[src/rtl/uart_pkg.sv]
`default_nettype none
// ============================================================================
//  Module      : uart_pkg
//  Description : Definitions shared by the UART transmit and receive paths.
//                Holds the baud-rate table and its select values, the frame
//                length, the transmitter state encoding, the divisor
//                calculation and the parity function.
//  Revision    : 1.0 - initial release
// ============================================================================
package uart_pkg;

   // Every frame occupies this many bit times; unused slots are sent as mark.
   localparam int unsigned FRAME_BITS = 11;

   // Baud select values
   localparam logic [3:0] BAUD_SEL_300    = 4'd0;
   localparam logic [3:0] BAUD_SEL_1200   = 4'd1;
   localparam logic [3:0] BAUD_SEL_2400   = 4'd2;
   localparam logic [3:0] BAUD_SEL_4800   = 4'd3;
   localparam logic [3:0] BAUD_SEL_9600   = 4'd4;
   localparam logic [3:0] BAUD_SEL_19200  = 4'd5;
   localparam logic [3:0] BAUD_SEL_38400  = 4'd6;
   localparam logic [3:0] BAUD_SEL_57600  = 4'd7;
   localparam logic [3:0] BAUD_SEL_115200 = 4'd8;
   localparam logic [3:0] BAUD_SEL_230400 = 4'd9;
   localparam logic [3:0] BAUD_SEL_460800 = 4'd10;
   localparam logic [3:0] BAUD_SEL_921600 = 4'd11;

   localparam int unsigned BAUD_NUM_RATES = 12;
   localparam int unsigned BAUD_RATES [BAUD_NUM_RATES] = '{
      300, 1200, 2400, 4800, 9600, 19200,
      38400, 57600, 115200, 230400, 460800, 921600
   };
   // Select values past the end of the table fall back to this rate.
   localparam int unsigned BAUD_DEFAULT = 115200;

   typedef enum logic [0:0] {
      IDLE  = 1'b0,
      SHIFT = 1'b1
   } tx_state_t;

   function automatic int unsigned baud_rate(input logic [3:0] sel);
      return ({28'd0, sel} < BAUD_NUM_RATES) ? BAUD_RATES[sel] : BAUD_DEFAULT;
   endfunction

   // Clocks per bit, rounded to nearest.
   function automatic int unsigned baud_divisor(input int unsigned clk_hz,
                                                input logic [3:0]  sel);
      int unsigned rate;
      rate = baud_rate(sel);
      return (clk_hz + rate / 2) / rate;
   endfunction

   // Even parity is the XOR of the active data bits, odd parity its inverse.
   function automatic logic parity(input logic [7:0] data,
                                   input logic       eight,
                                   input logic       odd);
      logic x;
      x = eight ? ^data : ^data[6:0];
      return x ^ odd;
   endfunction

endpackage
`default_nettype wire

[src/rtl/uart_tx_engine_if.sv]
`default_nettype none
// ============================================================================
//  Module      : uart_tx_engine_if
//  Description : Host-side handshake and line signals of the UART transmitter.
//                master : host side (drives byte, format, start request)
//                slave  : transmit engine (drives tx, tx_ready, tx_done)
//  Signals     : tx_data[7:0], tx_start, baud_sel[3:0], eight, pen, ohel
//                (host -> engine); tx, tx_ready, tx_done (engine -> host)
//  Revision    : 1.0 - initial release
// ============================================================================
interface uart_tx_engine_if;
   logic [7:0] tx_data;
   logic       tx_start;
   logic [3:0] baud_sel;
   logic       eight;
   logic       pen;
   logic       ohel;
   logic       tx;
   logic       tx_ready;
   logic       tx_done;

   modport master (
      output tx_data, tx_start, baud_sel, eight, pen, ohel,
      input  tx, tx_ready, tx_done
   );

   modport slave (
      input  tx_data, tx_start, baud_sel, eight, pen, ohel,
      output tx, tx_ready, tx_done
   );
endinterface
`default_nettype wire

[src/rtl/uart_baud_gen.sv]
`default_nettype none
// ============================================================================
//  Module      : uart_baud_gen
//  Description : Bit-period timer. On i_clear the divisor for i_baud_sel is
//                latched and the count restarts; while i_en is high the
//                counter runs 0..D-1 and o_bit_tick is high in the last
//                clock of each bit period.
//  Ports       : clk, reset (async, active-high)
//                i_baud_sel[3:0] - rate index, used only on i_clear
//                i_clear         - restart counter and latch divisor
//                i_en            - count enable
//                o_bit_tick      - one-cycle end-of-bit strobe
//  Revision    : 1.0 - initial release
// ============================================================================
module uart_baud_gen
   import uart_pkg::*;
#(
   parameter int unsigned CLK_HZ = 100_000_000,
   parameter int unsigned DIV_W  = 20
) (
   input  wire logic       clk,
   input  wire logic       reset,
   input  wire logic [3:0] i_baud_sel,
   input  wire logic       i_clear,
   input  wire logic       i_en,
   output logic            o_bit_tick
);

   // Terminal counts (D-1) for every select value, fixed at elaboration.
   logic [DIV_W-1:0] w_term_tab [16];
   logic [DIV_W-1:0] r_term;
   logic [DIV_W-1:0] r_cnt;
   logic             w_tick;

   for (genvar gi = 0; gi < 16; gi++) begin : g_term_tab
      assign w_term_tab[gi] = DIV_W'(baud_divisor(CLK_HZ, 4'(gi)) - 32'd1);
   end

   assign w_tick     = i_en && (r_cnt == r_term);
   assign o_bit_tick = w_tick;

   always_ff @(posedge clk or posedge reset) begin
      if (reset) begin
         r_term <= '0;
         r_cnt  <= '0;
      end else if (i_clear) begin
         r_term <= w_term_tab[i_baud_sel];
         r_cnt  <= '0;
      end else if (i_en) begin
         r_cnt  <= w_tick ? '0 : r_cnt + DIV_W'(1);
      end
   end

endmodule
`default_nettype wire

[src/rtl/uart_tx_engine.sv]
`default_nettype none
// ============================================================================
//  Module      : uart_tx_engine
//  Description : UART transmitter. Accepts a byte on tx_start/tx_ready and
//                sends an 11-bit-time frame LSB first: start, 7 or 8 data
//                bits, optional parity, mark padding and stop.
//  Ports       : clk, reset (async, active-high)
//                bus (uart_tx_engine_if.slave): tx_data, tx_start, baud_sel,
//                eight, pen, ohel in; tx, tx_ready, tx_done out
//  Revision    : 1.0 - initial release
// ============================================================================
module uart_tx_engine
   import uart_pkg::*;
#(
   parameter int unsigned CLK_HZ = 100_000_000,
   parameter int unsigned DIV_W  = 20
) (
   input wire logic        clk,
   input wire logic        reset,
   uart_tx_engine_if.slave bus
);

   tx_state_t             r_state;
   tx_state_t             w_state_nxt;
   logic [FRAME_BITS-1:0] r_shift;
   logic [3:0]            r_bit;
   logic [FRAME_BITS-1:0] w_frame;
   logic                  w_par;
   logic                  w_tick;
   logic                  w_last;
   logic                  w_accept;
   logic                  w_ready;
   logic                  w_done;

   assign w_par   = parity(bus.tx_data, bus.eight, bus.ohel);
   // {b10 .. b0}; slots not used by data or parity are mark.
   assign w_frame = {1'b1,
                     bus.eight ? (bus.pen ? w_par : 1'b1) : 1'b1,
                     bus.eight ? bus.tx_data[7] : (bus.pen ? w_par : 1'b1),
                     bus.tx_data[6:0],
                     1'b0};

   assign w_last = (r_bit == 4'(FRAME_BITS - 1));

   uart_baud_gen #(
      .CLK_HZ (CLK_HZ),
      .DIV_W  (DIV_W)
   ) u_baud_gen (
      .clk        (clk),
      .reset      (reset),
      .i_baud_sel (bus.baud_sel),
      .i_clear    (w_accept),
      .i_en       (r_state == SHIFT),
      .o_bit_tick (w_tick)
   );

   always_ff @(posedge clk or posedge reset) begin
      if (reset) r_state <= IDLE;
      else       r_state <= w_state_nxt;
   end

   // The last clock of the stop bit doubles as an accept window so that a
   // waiting byte follows with no idle gap on the line.
   always_comb begin
      w_state_nxt = r_state;
      w_ready     = 1'b0;
      w_accept    = 1'b0;
      w_done      = 1'b0;
      case (r_state)
         IDLE: begin
            w_ready = 1'b1;
            if (bus.tx_start) begin
               w_accept    = 1'b1;
               w_state_nxt = SHIFT;
            end
         end
         SHIFT: begin
            if (w_tick && w_last) begin
               w_done  = 1'b1;
               w_ready = 1'b1;
               if (bus.tx_start) w_accept    = 1'b1;
               else              w_state_nxt = IDLE;
            end
         end
         default: w_state_nxt = IDLE;
      endcase
   end

   // The line is driven straight from r_shift[0]; the register rests at
   // all-ones so the idle line is mark.
   always_ff @(posedge clk or posedge reset) begin
      if (reset) begin
         r_shift <= '1;
         r_bit   <= '0;
      end else if (w_accept) begin
         r_shift <= w_frame;
         r_bit   <= '0;
      end else if (w_tick) begin
         r_shift <= {1'b1, r_shift[FRAME_BITS-1:1]};
         r_bit   <= r_bit + 4'd1;
      end
   end

   assign bus.tx       = r_shift[0];
   assign bus.tx_ready = w_ready;
   assign bus.tx_done  = w_done;

endmodule
`default_nettype wire

[src/flat_wrapper.sv]
// flat-port wrapper written by rule: the top's interface ports become plain ports
module uart_tx_engine_flat import uart_pkg::*;
#(
   parameter int unsigned CLK_HZ = 100_000_000,
   parameter int unsigned DIV_W  = 20
)
  (clk, reset, bus_tx_data, bus_tx_start, bus_baud_sel, bus_eight, bus_pen, bus_ohel, bus_tx, bus_tx_ready, bus_tx_done);
  uart_tx_engine_if bus_i ();
  input wire logic clk;
  input wire logic reset;
  input wire logic [$bits(bus_i.tx_data)-1:0] bus_tx_data;
  input wire logic [$bits(bus_i.tx_start)-1:0] bus_tx_start;
  input wire logic [$bits(bus_i.baud_sel)-1:0] bus_baud_sel;
  input wire logic [$bits(bus_i.eight)-1:0] bus_eight;
  input wire logic [$bits(bus_i.pen)-1:0] bus_pen;
  input wire logic [$bits(bus_i.ohel)-1:0] bus_ohel;
  output wire logic [$bits(bus_i.tx)-1:0] bus_tx;
  output wire logic [$bits(bus_i.tx_ready)-1:0] bus_tx_ready;
  output wire logic [$bits(bus_i.tx_done)-1:0] bus_tx_done;
  assign bus_i.tx_data = bus_tx_data;
  assign bus_i.tx_start = bus_tx_start;
  assign bus_i.baud_sel = bus_baud_sel;
  assign bus_i.eight = bus_eight;
  assign bus_i.pen = bus_pen;
  assign bus_i.ohel = bus_ohel;
  assign bus_tx = bus_i.tx;
  assign bus_tx_ready = bus_i.tx_ready;
  assign bus_tx_done = bus_i.tx_done;
  uart_tx_engine #(.CLK_HZ(CLK_HZ), .DIV_W(DIV_W)) u_core (.clk(clk), .reset(reset), .bus(bus_i));
endmodule
[config.mk]
export PLATFORM = asap7
export DESIGN_NAME = uart_tx_engine_flat
export DESIGN_NICKNAME = d
export VERILOG_FILES = /design/src/rtl/uart_pkg.sv /design/src/rtl/uart_tx_engine_if.sv /design/src/rtl/uart_baud_gen.sv /design/src/rtl/uart_tx_engine.sv /design/src/flat_wrapper.sv
export SDC_FILE = /design/constraint.sdc
export NUM_CORES = 1
export LEC_CHECK = 0
export BUFFER_PORTS_ARGS = -buffer_cell BUFx2_ASAP7_75t_R
export CAP_MARGIN = 0
export CORE_MARGIN = 2
export CORE_UTILIZATION = 66
export CORNER = BC
export CTS_CLUSTER_SIZE = 25
export DETAILED_ROUTE_END_ITERATION = 7
export GPL_TIMING_DRIVEN = 1
export HOLD_SLACK_MARGIN = 5.0
export PLACE_DENSITY_LB_ADDON = 0.3
export SETUP_SLACK_MARGIN = 10.0
export SLEW_MARGIN = 20
export SYNTH_ARGS = -nofsm -noshare
export SYNTH_HDL_FRONTEND = slang
export SYNTH_SLANG_ARGS = --single-unit
[constraint.sdc]
# times in ps, capacitances in fF
create_clock -name clk -period 500 [get_ports clk]
set_input_delay 25 -clock clk [delete_from_list [all_inputs] [get_ports clk]]
set_output_delay 25 -clock clk [all_outputs]
set_load 0.5 [all_outputs]
==> results.yml, run 1 <==
floorplanning:
  rows: 30
  coreArea_um2: 66.9
  dieHeight_um: 12.3
  die_w_um: 12.3
  start_util: 0.687
  pin_count: 21
  die-area_um2: 152
sta:
  fin_skew_ps: 5.82
  setup_viol: 0
  fmax_mhz: 3660
  final.min_clock_period_ps: 273
  drv_slew: 0
  finalHoldViolCount: 0
  setup_tns_ps: 0
  timing.final.crit_share: 0.547
  rsz0062_at_grt: "no"
  relSlewSlack: 0.622
  tightestPinTransition_ps: 121
global_route:
  grt-ovfl-total: 0
  track_usage: 0.0626
  grt_pass1_vias: 2736
  grt_max_degree: 54
  grt_pass1_wl_um: 1270
worst_setup_path:
  r2r-start: "u_core.u_baud_gen.r_cnt[0]$_DFFE_PP0P_"
  cp-end-kind: "output port"
  start_kind: "register"
  slowest_delay_ps: 62
  required_ps: 475
  worstPathArrival_ps: 248
  crit_start: "u_core.u_baud_gen.r_cnt[11]$_DFFE_PP0P_"
  cp_top_family: "simple AND/OR/NAND/NOR gates"
  critical_path.cell_chain: "XOR2x2, OR4x1, OR4x1, NOR2x1, AO21x1, BUFx2"
  cp_common_cell: "OR4x1"
  crit_buf_inv: 1
  crit_fanout: 5
  cp_slowest_cell: "DFFASRHQNx1"
  critPathKind: "reg2out"
  r2r_slack_ps: 237
routing:
  finalWirelength_um: 773
  viasPerCell: 6.88
  first_iter_violations: 171
  firstDrtPassIters: 4
  wl_per_cell_um: 1.74
  vias: 3049
  drc: 0
  antenna_violating_nets_post_route: 0
final_layout:
  num_antenna_cells: 0
  layout.nets: 400
  area_growth_pct: 13.5
  fillers: 324
  drive_gt1_frac: 0.324
logic_synthesis:
  yosysUniqueCellTypes: 37
  ys_ff_latch: 53
  synth-main-ff-cell: "DFFASRHQNx1"
  synth_top_area_frac: 0.437
  synth_area_per_cell_um2: 0.152
  synth_top_cell_by_area: "DFFASRHQNx1"
  ys_warn_count: 1
  syn-cell-area_um2: 45.9
  synth_area_leaders: "DFFASRHQNx1 (44%), XNOR2x2 (7.0%), XOR2x2 (5.2%)"
  async_flop_share: 1.00
  syn_inst: 302
  ys_seq_area_frac: 0.437
clocking:
  cts_resized: 0
  clkLatencyLatePin_ps: 44
  cts_setup_buffers: 0
  cts.clk_slew.worst_paths_ps: 38
  root_buffer: "BUFx2"
  numCtsBuffers: 5
  cts_buffer_depth: 2
  clock-sinks: 53
  cts_tree: "built"
  htreeDepth: 2
power:
  power.total_uw: 219
  peakVddDrop_mv: 1.61
  p_leak_nw: 28.2
  power-per-cell-area_mw_per_mm2: 4190
placement:
  dpl.hpwl_um: 592
  place_congestion: 0.614
  portBuffers: 20
status:
  status: "completed"
job:
  cap_violations: 0
hold_path:
  min_from: "bus_baud_sel[0]"
  hold_path.class: "in2reg"
## path summary, 6_finish.rpt
| check | to | depth (start not counted) |
|---|---|---|
| hold reg to reg | u_core.r_shift[8]$_DFFE_PP1P_ | 1 |
| min in group asynchronous | u_core.u_baud_gen.r_cnt[1]$_DFFE_PP0P_ | 3 |
| setup / recovery | bus_tx_ready | 6 |
| hold / removal | u_core.u_baud_gen.r_term[2]$_DFFE_PP0P_ | 3 |
| setup reg to reg | u_core.u_baud_gen.r_term[15]$_DFFE_PP0P_ | 6 |
| max in group asynchronous | u_core.r_shift[9]$_DFFE_PP1P_ | 3 |
## sequential cells by signal, indices dropped and copies added, names as in the netlist
register / cells
u_core.u_baud_gen.r_cnt: 20
u_core.u_baud_gen.r_term: 18
u_core.r_shift: 10
u_core.r_bit: 4
u_core.r_state: 1
## tightest hold or removal path: cells and delay by family
kind            cells  cell delay, ps
compound gates      2              21
buf+inv             1              21
## stage by stage
step / hold WS [ps] / area, um2 / util / cells / setup WS, ps
CTS: 5.06 / 51.6 / 0.772 / 436 / 227
global route: 6.88 / 52.2 / 0.779 / 443 / 220
floorplan: 29.1 / 48.2 / - / 354 / 260
finish: 8.86 / 52.2 / 0.779 / 443 / 227
global placement: 38.4 / 50.4 / 0.753 / 422 / 246
detailed placement: 38.9 / 50.4 / 0.753 / 422 / 245
## routing by layer
| metal | share of wire | GRT usage | routed length [um] | vias to the layer above |
|---|---|---|---|---|
| M7 | 0 | 0 | 0 | - |
| M5 | 0.025 | 0.0178 | 19 | 0 |
| M6 | 0 | 0 | 0 | 0 |
| M2 | 0.36 | 0.148 | 278 | 1693 |
| M1 | - | - | - | 1150 |
| M3 | 0.51 | 0.123 | 393 | 186 |
| M4 | 0.11 | 0.0168 | 82 | 20 |
## cells in the final DEF, fill, tap and decap left out, drive strengths merged
cell type	Yosys	routed
AND2	14	14
AND3	17	17
AND4	6	6
AND5	1	1
AO21	30	30
AO211	1	1
AO22	9	9
AOI21	8	8
AOI211	1	1
AOI22	4	4
AOI221	1	1
BUF	13	40
DFFASRHQN	53	53
INV	28	30
NAND2	12	12
NAND3	1	1
NOR2	9	9
NOR3	2	2
OA21	4	4
OA211	9	9
OA222	1	1
OAI21	14	14
OR2	5	5
OR3	14	14
OR4	7	7
OR5	2	2
TIEHI	1	53
XNOR2	20	20
XOR2	15	15
## report_power, final
group / leakage [nW] / switching, mW / total, mW / internal (mW)
Clock: 0.593 / 0.0533 / 0.0840 / 0.0308
Sequential: 5.77 / 0 / 0.101 / 0.101
Combinational: 21.9 / 0.0183 / 0.0338 / 0.0155
## logic make-up after synthesis
logic type      synth area share
xor+xnor                   0.122
simple gates               0.186
buf+inv                   0.0505
compound gates             0.203
flops                      0.437
other cells             0.000952
## final cells by class
cell class,instances,area (um2),share of cell area
multi-input cells,207,23.5,0.450
flip-flops and latches,53,20.1,0.385
repair buffers,34,2.49,0.0478
tie cells,53,2.32,0.0445
well taps,60,1.75,0.0335
inverters,28,1.22,0.0235
clock buffers,6,0.598,0.0115
clock inverters,2,0.190,0.00363
## repair_timing
action	CTS	global route
hold endpoints to repair	5	7
setup endpoints to repair	0	0
hold buffers	6	7
## Yosys cell counts (7+ instances only)
cell type     n
XOR2x2       15
BUFx2         7
AO21x2        7
AO21x1       23
NOR2x1        9
INVx1        28
OA211x2       9
AND3x1       16
AOI21x1       8
OR3x1        12
DFFASRHQNx1  53
NAND2x1      12
AO22x1        8
OAI21x1      14
XNOR2x2      20
AND2x2       13
No activity file was read; power rests on OpenSTA's default activity.
==> run 2, diff against run 1 <==
--- a/config.mk
+++ b/config.mk
@@ -8,7 +8,7 @@
 export BUFFER_PORTS_ARGS = -buffer_cell BUFx2_ASAP7_75t_R
 export CAP_MARGIN = 0
 export CORE_MARGIN = 2
-export CORE_UTILIZATION = 66
+export CORE_UTILIZATION = 55
 export CORNER = BC
 export CTS_CLUSTER_SIZE = 25
 export DETAILED_ROUTE_END_ITERATION = 7
==> constraint.sdc (replaced) <==
# times in ps, capacitances in fF
create_clock -name clk -period 240 [get_ports clk]
set_input_delay 12 -clock clk [delete_from_list [all_inputs] [get_ports clk]]
set_output_delay 12 -clock clk [all_outputs]
set_load 0.5 [all_outputs]
==> run 2 against run 1 <==
Against the previous run: final cell count increased by 16%; wire length increased by 21%; design area increased by 12%; clock-buffer cell count decreased by 1; sequential cell count unchanged; sequential share of layout area decreased by 4.0 points; worst hold slack got worse by 1.3 ps; highest routed layer unchanged.
==> results.yml, run 2 (synthesis gave the netlist of run 1 again) <==
sta:
  fmax_mhz: 4170
  setup_viol: 0
  fin_skew_ps: 7.47
  setup_slack_ps: 0.318
  final.min_clock_period_ps: 240
  tightestPinTransition_ps: 127
  relSlewSlack: 0.603
  timing.final.crit_share: 0.999
  finalHoldViolCount: 0
  rsz0062_at_grt: "yes"
  drv_slew: 0
placement:
  dpl.hpwl_um: 658
  dpl-instance-area_um2: 52.4
  place_congestion: 0.567
  dp_worst_setup_slack_ps: 6.67
  portBuffers: 20
hold_path:
  hold_path_depth: 4
  hold_path.class: "in2reg"
  min_to: "u_core.u_baud_gen.r_term[15]$_DFFE_PP0P_"
  min_from: "bus_baud_sel[3]"
status:
  status: "completed"
routing:
  finalWirelength_um: 932
  first_iter_violations: 104
  antenna_violating_nets_post_route: 0
  drc: 0
  vias: 3464
  viasPerCell: 6.74
  firstDrtPassIters: 3
  wl_per_cell_um: 1.81
final_layout:
  seq_area_um2: 20.1
  num_antenna_cells: 0
  regMostFlops: "u_core.u_baud_gen.r_cnt"
  area_growth_pct: 26.7
  layout.nets: 465
  multiInputGateArea_um2: 24.0
  final_cell_mix: "BUFx2 (55), DFFASRHQNx1 (53), TIEHIx1 (53), BUFx3 (40), INVx1 (28)"
  drive_gt1_frac: 0.422
  top_regs: "u_core.u_baud_gen.r_cnt (20), u_core.u_baud_gen.r_term (18), u_core.r_shift (10)"
  stdcell_area_um2: 58.2
  fillers: 397
  largest_reg_flops: 20
  layout.cells.most_common: "BUFx2"
floorplanning:
  die_w_um: 13.1
  dieHeight_um: 13.1
  rows: 33
  start_util: 0.568
  die-area_um2: 173
  pin_count: 21
  coreArea_um2: 80.8
job:
  cap_violations: 0
global_route:
  use_m2: 0.150
  grt_max_degree: 24
  grt_most_used_layer: "M2"
  grt-ovfl-total: 0
  grt_use_m4: 0.0157
  grt_pass1_wl_um: 1490
  track_usage: 0.0634
  grt_pass1_vias: 3071
  m3_usage: 0.128
power:
  peakVddDrop_mv: 2.52
  power.internal_uw: 286
  p_leak_nw: 36.1
  seqPwrFrac: 0.477
  power.switching_uw: 154
  pwr-share-clk: 0.345
  p_sw_frac: 0.350
  power-per-cell-area_mw_per_mm2: 7560
  combPwrFrac: 0.178
clocking:
  cts_tree: "built"
  clock-sinks: 53
  numCtsBuffers: 5
  clkLatencyLatePin_ps: 46
  root_buffer: "BUFx2"
  htreeDepth: 2
  cts_buffer_depth: 2
  cts.clk_slew.worst_paths_ps: 41
worst_setup_path:
  worstPathArrival_ps: 269
  start_kind: "register"
  reg2reg_to: "u_core.u_baud_gen.r_term[15]$_DFFE_PP0P_"
  r2r_slack_ps: 0.3
  critPathKind: "reg2reg"
  required_ps: 270
  crit_fanout: 7
  r2r_cells: 6
  r2r-start: "u_core.u_baud_gen.r_cnt[1]$_DFFE_PP0P_"
  cp-end-kind: "register"
[run 2: layer usage]
| layer | up-vias | wire, um |
|---|---|---|
| M1 | 1289 | - |
| M2 | 1964 | 337 |
| M3 | 196 | 481 |
| M4 | 15 | 93 |
| M5 | 0 | 20 |
| M6 | 0 | 0 |
| M7 | - | 0 |
[run 2: power by group through the flow]
| stage | Clock [mW] | Sequential [mW] | Combinational, mW |
|---|---|---|---|
| 6_report | 0.152 | 0.210 | 0.0782 |
| 5_1_grt | 0.164 | 0.210 | 0.0817 |
| 4_1_cts | 0.152 | 0.210 | 0.0754 |
| 3_5_place_dp | 0 | 0.217 | 0.0653 |
| 3_3_place_gp | 0 | 0.217 | 0.0648 |
| 2_1_floorplan | 0 | 0.217 | 0.0533 |
[run 2: worst max path at each step]
| stage | cells past startpoint | start | to |
|---|---|---|---|
| final | 6 | u_core.u_baud_gen.r_cnt[1]$_DFFE_PP0P_ | u_core.u_baud_gen.r_term[15]$_DFFE_PP0P_ |
| after global routing | 6 | u_core.u_baud_gen.r_cnt[6]$_DFFE_PP0P_ | bus_tx_ready |
| after CTS | 6 | u_core.u_baud_gen.r_cnt[15]$_DFFE_PP0P_ | bus_tx_ready |
| after detailed placement | 7 | u_core.u_baud_gen.r_cnt[2]$_DFFE_PP0P_ | u_core.u_baud_gen.r_term[6]$_DFFE_PP0P_ |
| after global placement | 7 | u_core.u_baud_gen.r_cnt[2]$_DFFE_PP0P_ | u_core.u_baud_gen.r_term[6]$_DFFE_PP0P_ |
| after floorplan | 6 | u_core.u_baud_gen.r_cnt[1]$_DFFE_PP0P_ | u_core.u_baud_gen.r_cnt[17]$_DFFE_PP0P_ |
[run 2: metrics by stage]
step / power, mW / TNS (ps) / util / hold slack (ps) / std cells
2_1_floorplan: 0.271 / 0 / - / 16.1 / 354
3_3_place_gp: 0.282 / 0 / 0.649 / 35.7 / 449
3_5_place_dp: 0.282 / 0 / 0.649 / 38.1 / 449
4_1_cts: 0.437 / 0 / 0.703 / 5.57 / 501
5_1_grt: 0.456 / -10.9 / 0.720 / 5.99 / 514
6_report: 0.440 / 0 / 0.720 / 7.54 / 514
[run 2: cell type report]
cell class,count,area share
clock buffers,5,0.00626
clock inverters,3,0.00451
inverters,28,0.0210
multi-input cells,210,0.412
flip-flops and latches,53,0.345
well taps,66,0.0331
tie cells,53,0.0398
repair buffers,96,0.138
[run 2: what timing repair did]
item | CTS | global route
endpoints found under the hold margin | 24 | 4
setup endpoints to repair | 35 | 44
setup buffers | 16 | 6
hold buffers | 26 | 5
resized for setup | 7 | 9
pin swaps | 14 | 18
cloned | 2 | 2
[run 2: worst max-delay path: stages (launching register included)]
cell	delay, ps
DFFASRHQNx1	59
AND2x2	18
OA222x2	27
AND5x1	41
AOI22x1	29
OR5x1	38
OAI21x1	7
==> run 3, diff against run 2 <==
--- a/config.mk
+++ b/config.mk
@@ -10,6 +10,7 @@
 export CORE_MARGIN = 2
 export CORE_UTILIZATION = 55
 export CORNER = BC
+export CTS_BUF_LIST = BUFx16f_ASAP7_75t_R
 export CTS_CLUSTER_SIZE = 25
 export DETAILED_ROUTE_END_ITERATION = 7
 export GPL_TIMING_DRIVEN = 1
==> run 3 against run 2 <==
Against the previous run: first-iteration DRC count decreased by 41%; setup slack improved by 9.2 ps; largest power group is now clock; worst hold slack got worse by 1.0 ps; design area decreased by 3.1%; via count decreased by 8.5%; clock power increased by 120%.
==> results.yml, run 3 (synthesis gave the netlist of run 1 again) <==
power:
  p_leak_nw: 34.6
  power-per-cell-area_mw_per_mm2: 10900
  peakVddDrop_mv: 4.85
final_layout:
  regMostFlops: "u_core.u_baud_gen.r_cnt"
  multiInputGateArea_um2: 23.8
  layout.nets: 430
  fillers: 413
  final_cell_mix: "DFFASRHQNx1 (53), TIEHIx1 (53), BUFx3 (38), INVx1 (28), AO21x1 (23)"
  top_regs: "u_core.u_baud_gen.r_cnt (20), u_core.u_baud_gen.r_term (18), u_core.r_shift (10)"
  seq_area_um2: 20.1
  num_antenna_cells: 0
  stdcell_area_um2: 56.4
  area_growth_pct: 22.8
  drive_gt1_frac: 0.373
  largest_reg_flops: 20
worst_setup_path:
  required_ps: 258
  slowest_delay_ps: 54
  critPathKind: "reg2reg"
  crit_buf_inv: 1
  start_kind: "register"
  cp-end-kind: "register"
  crit_end: "u_core.u_baud_gen.r_term[15]$_DFFE_PP0P_"
  crit_fanout: 6
  crit_start: "u_core.u_baud_gen.r_cnt[15]$_DFFE_PP0P_"
  cp_slowest_cell: "DFFASRHQNx1"
  worstPathArrival_ps: 248
  r2r_cells: 7
  r2r_slack_ps: 9
  critical_path.cell_chain: "BUFx3, XNOR2x2, AND4x1, AND4x2, AOI22x1, OR5x1, OAI21x1"
  cp_top_family: "simple AND/OR/NAND/NOR gates"
  path_depth: 7
  reg2reg_to: "u_core.u_baud_gen.r_term[15]$_DFFE_PP0P_"
  r2r-start: "u_core.u_baud_gen.r_cnt[15]$_DFFE_PP0P_"
floorplanning:
  coreArea_um2: 80.8
  die_w_um: 13.1
  dieHeight_um: 13.1
  pin_count: 21
  rows: 33
  start_util: 0.568
  die-area_um2: 173
routing:
  finalWirelength_um: 866
  wl_per_cell_um: 1.81
  drc: 0
  vias: 3171
  firstDrtPassIters: 3
  viasPerCell: 6.62
  antenna_violating_nets_post_route: 0
  first_iter_violations: 61
status:
  status: "completed"
placement:
  place_congestion: 0.567
  dpl.hpwl_um: 658
  dp_worst_setup_slack_ps: 6.67
  portBuffers: 20
  dpl-instance-area_um2: 52.4
hold_path:
  hold_path.class: "in2reg"
clocking:
  root_buffer: "BUFx16f"
  cts_buffer_depth: 2
  cts.clk_slew.worst_paths_ps: 11
  clkLatencyLatePin_ps: 33
  numCtsBuffers: 5
  cts_tree: "built"
  clock-sinks: 53
  htreeDepth: 2
sta:
  relSlewSlack: 0.608
  setup_slack_ps: 9.47
  rsz0062_at_grt: "yes"
  tightestPinTransition_ps: 125
  finalHoldViolCount: 0
  setup_tns_ps: 0
  fmax_mhz: 4340
  drv_slew: 0
  fin_skew_ps: 2.82
  timing.final.crit_share: 0.961
  final.min_clock_period_ps: 231
  setup_viol: 0
  whs_ps: 6.51
global_route:
  grt_pass1_wl_um: 1390
  grt_max_degree: 24
  grt_pass1_vias: 2830
  track_usage: 0.0588
  grt-ovfl-total: 0
job:
  cap_violations: 0
[run 3: cell types whose count changed in the layout (fill, tap and decap cells not counted), sizes merged]
cell and change:
AO22 -1, BUF -34
[run 3: final cells by class]
class                      count  share of cell area
clock buffer                   5              0.0284
clock inverter                 3             0.00465
inverter                      28              0.0217
multi-input combinational    209               0.422
sequential                    53               0.356
tap                           66              0.0341
tie                           53              0.0411
timing repair buffer          62              0.0920
[run 3: worst register-to-register path: cells and delay by family, from the launching register on]
family / cells / stage delay (ps)
buffers and inverters: 1 / 21
DFF: 1 / 54
xor gates and xnor gates: 1 / 20
and+or+nand+nor: 3 / 93
AOI/OAI and AO/OA: 2 / 29
[run 3: how the worst min path moves through the flow]
stage	start	slack [ps]	endpoint	cells after the start
2_1_floorplan	bus_tx_start	16	u_core.r_state$_DFF_PP0_	2
3_3_place_gp	bus_tx_start	36	u_core.r_state$_DFF_PP0_	3
3_5_place_dp	bus_tx_start	38	u_core.r_state$_DFF_PP0_	3
4_1_cts	bus_pen	6	u_core.r_shift[9]$_DFFE_PP1P_	3
5_1_grt	bus_pen	6	u_core.r_shift[9]$_DFFE_PP1P_	3
6_report	bus_pen	7	u_core.r_shift[9]$_DFFE_PP1P_	3
[run 3: routing by layer]
layer	track usage	vias up	wire (um)
M1	-	1216	-
M2	0.140	1769	330
M3	0.118	171	443
M4	0.0142	15	79
M5	0.0134	0	12
M6	0	0	0
M7	0	-	0
[run 3: per-stage QoR]
step | std cells | power, mW | util
finish | 479 | 0.612 | 0.698
global route | 479 | 0.627 | 0.698
CTS | 463 | 0.613 | 0.677
detailed placement | 449 | 0.282 | 0.649
global placement | 449 | 0.282 | 0.649
floorplan | 354 | 0.271 | -
[run 3: power by group]
part | internal, mW | switching, mW | leakage (nW) | total (mW)
Combinational | 0.0303 | 0.0379 | 27.0 | 0.0682
Clock | 0.198 | 0.134 | 1.83 | 0.332
Sequential | 0.212 | 0 | 5.77 | 0.212
Total | 0.441 | 0.172 | 34.6 | 0.612
[run 3: repair_timing]
action,CTS,global route
gates cloned,0,2
setup endpoints to repair,22,32
setup buffers,2,14
gates resized for setup,0,7
hold buffers,4,0
pin swaps,5,10
hold endpoints to repair,3,0
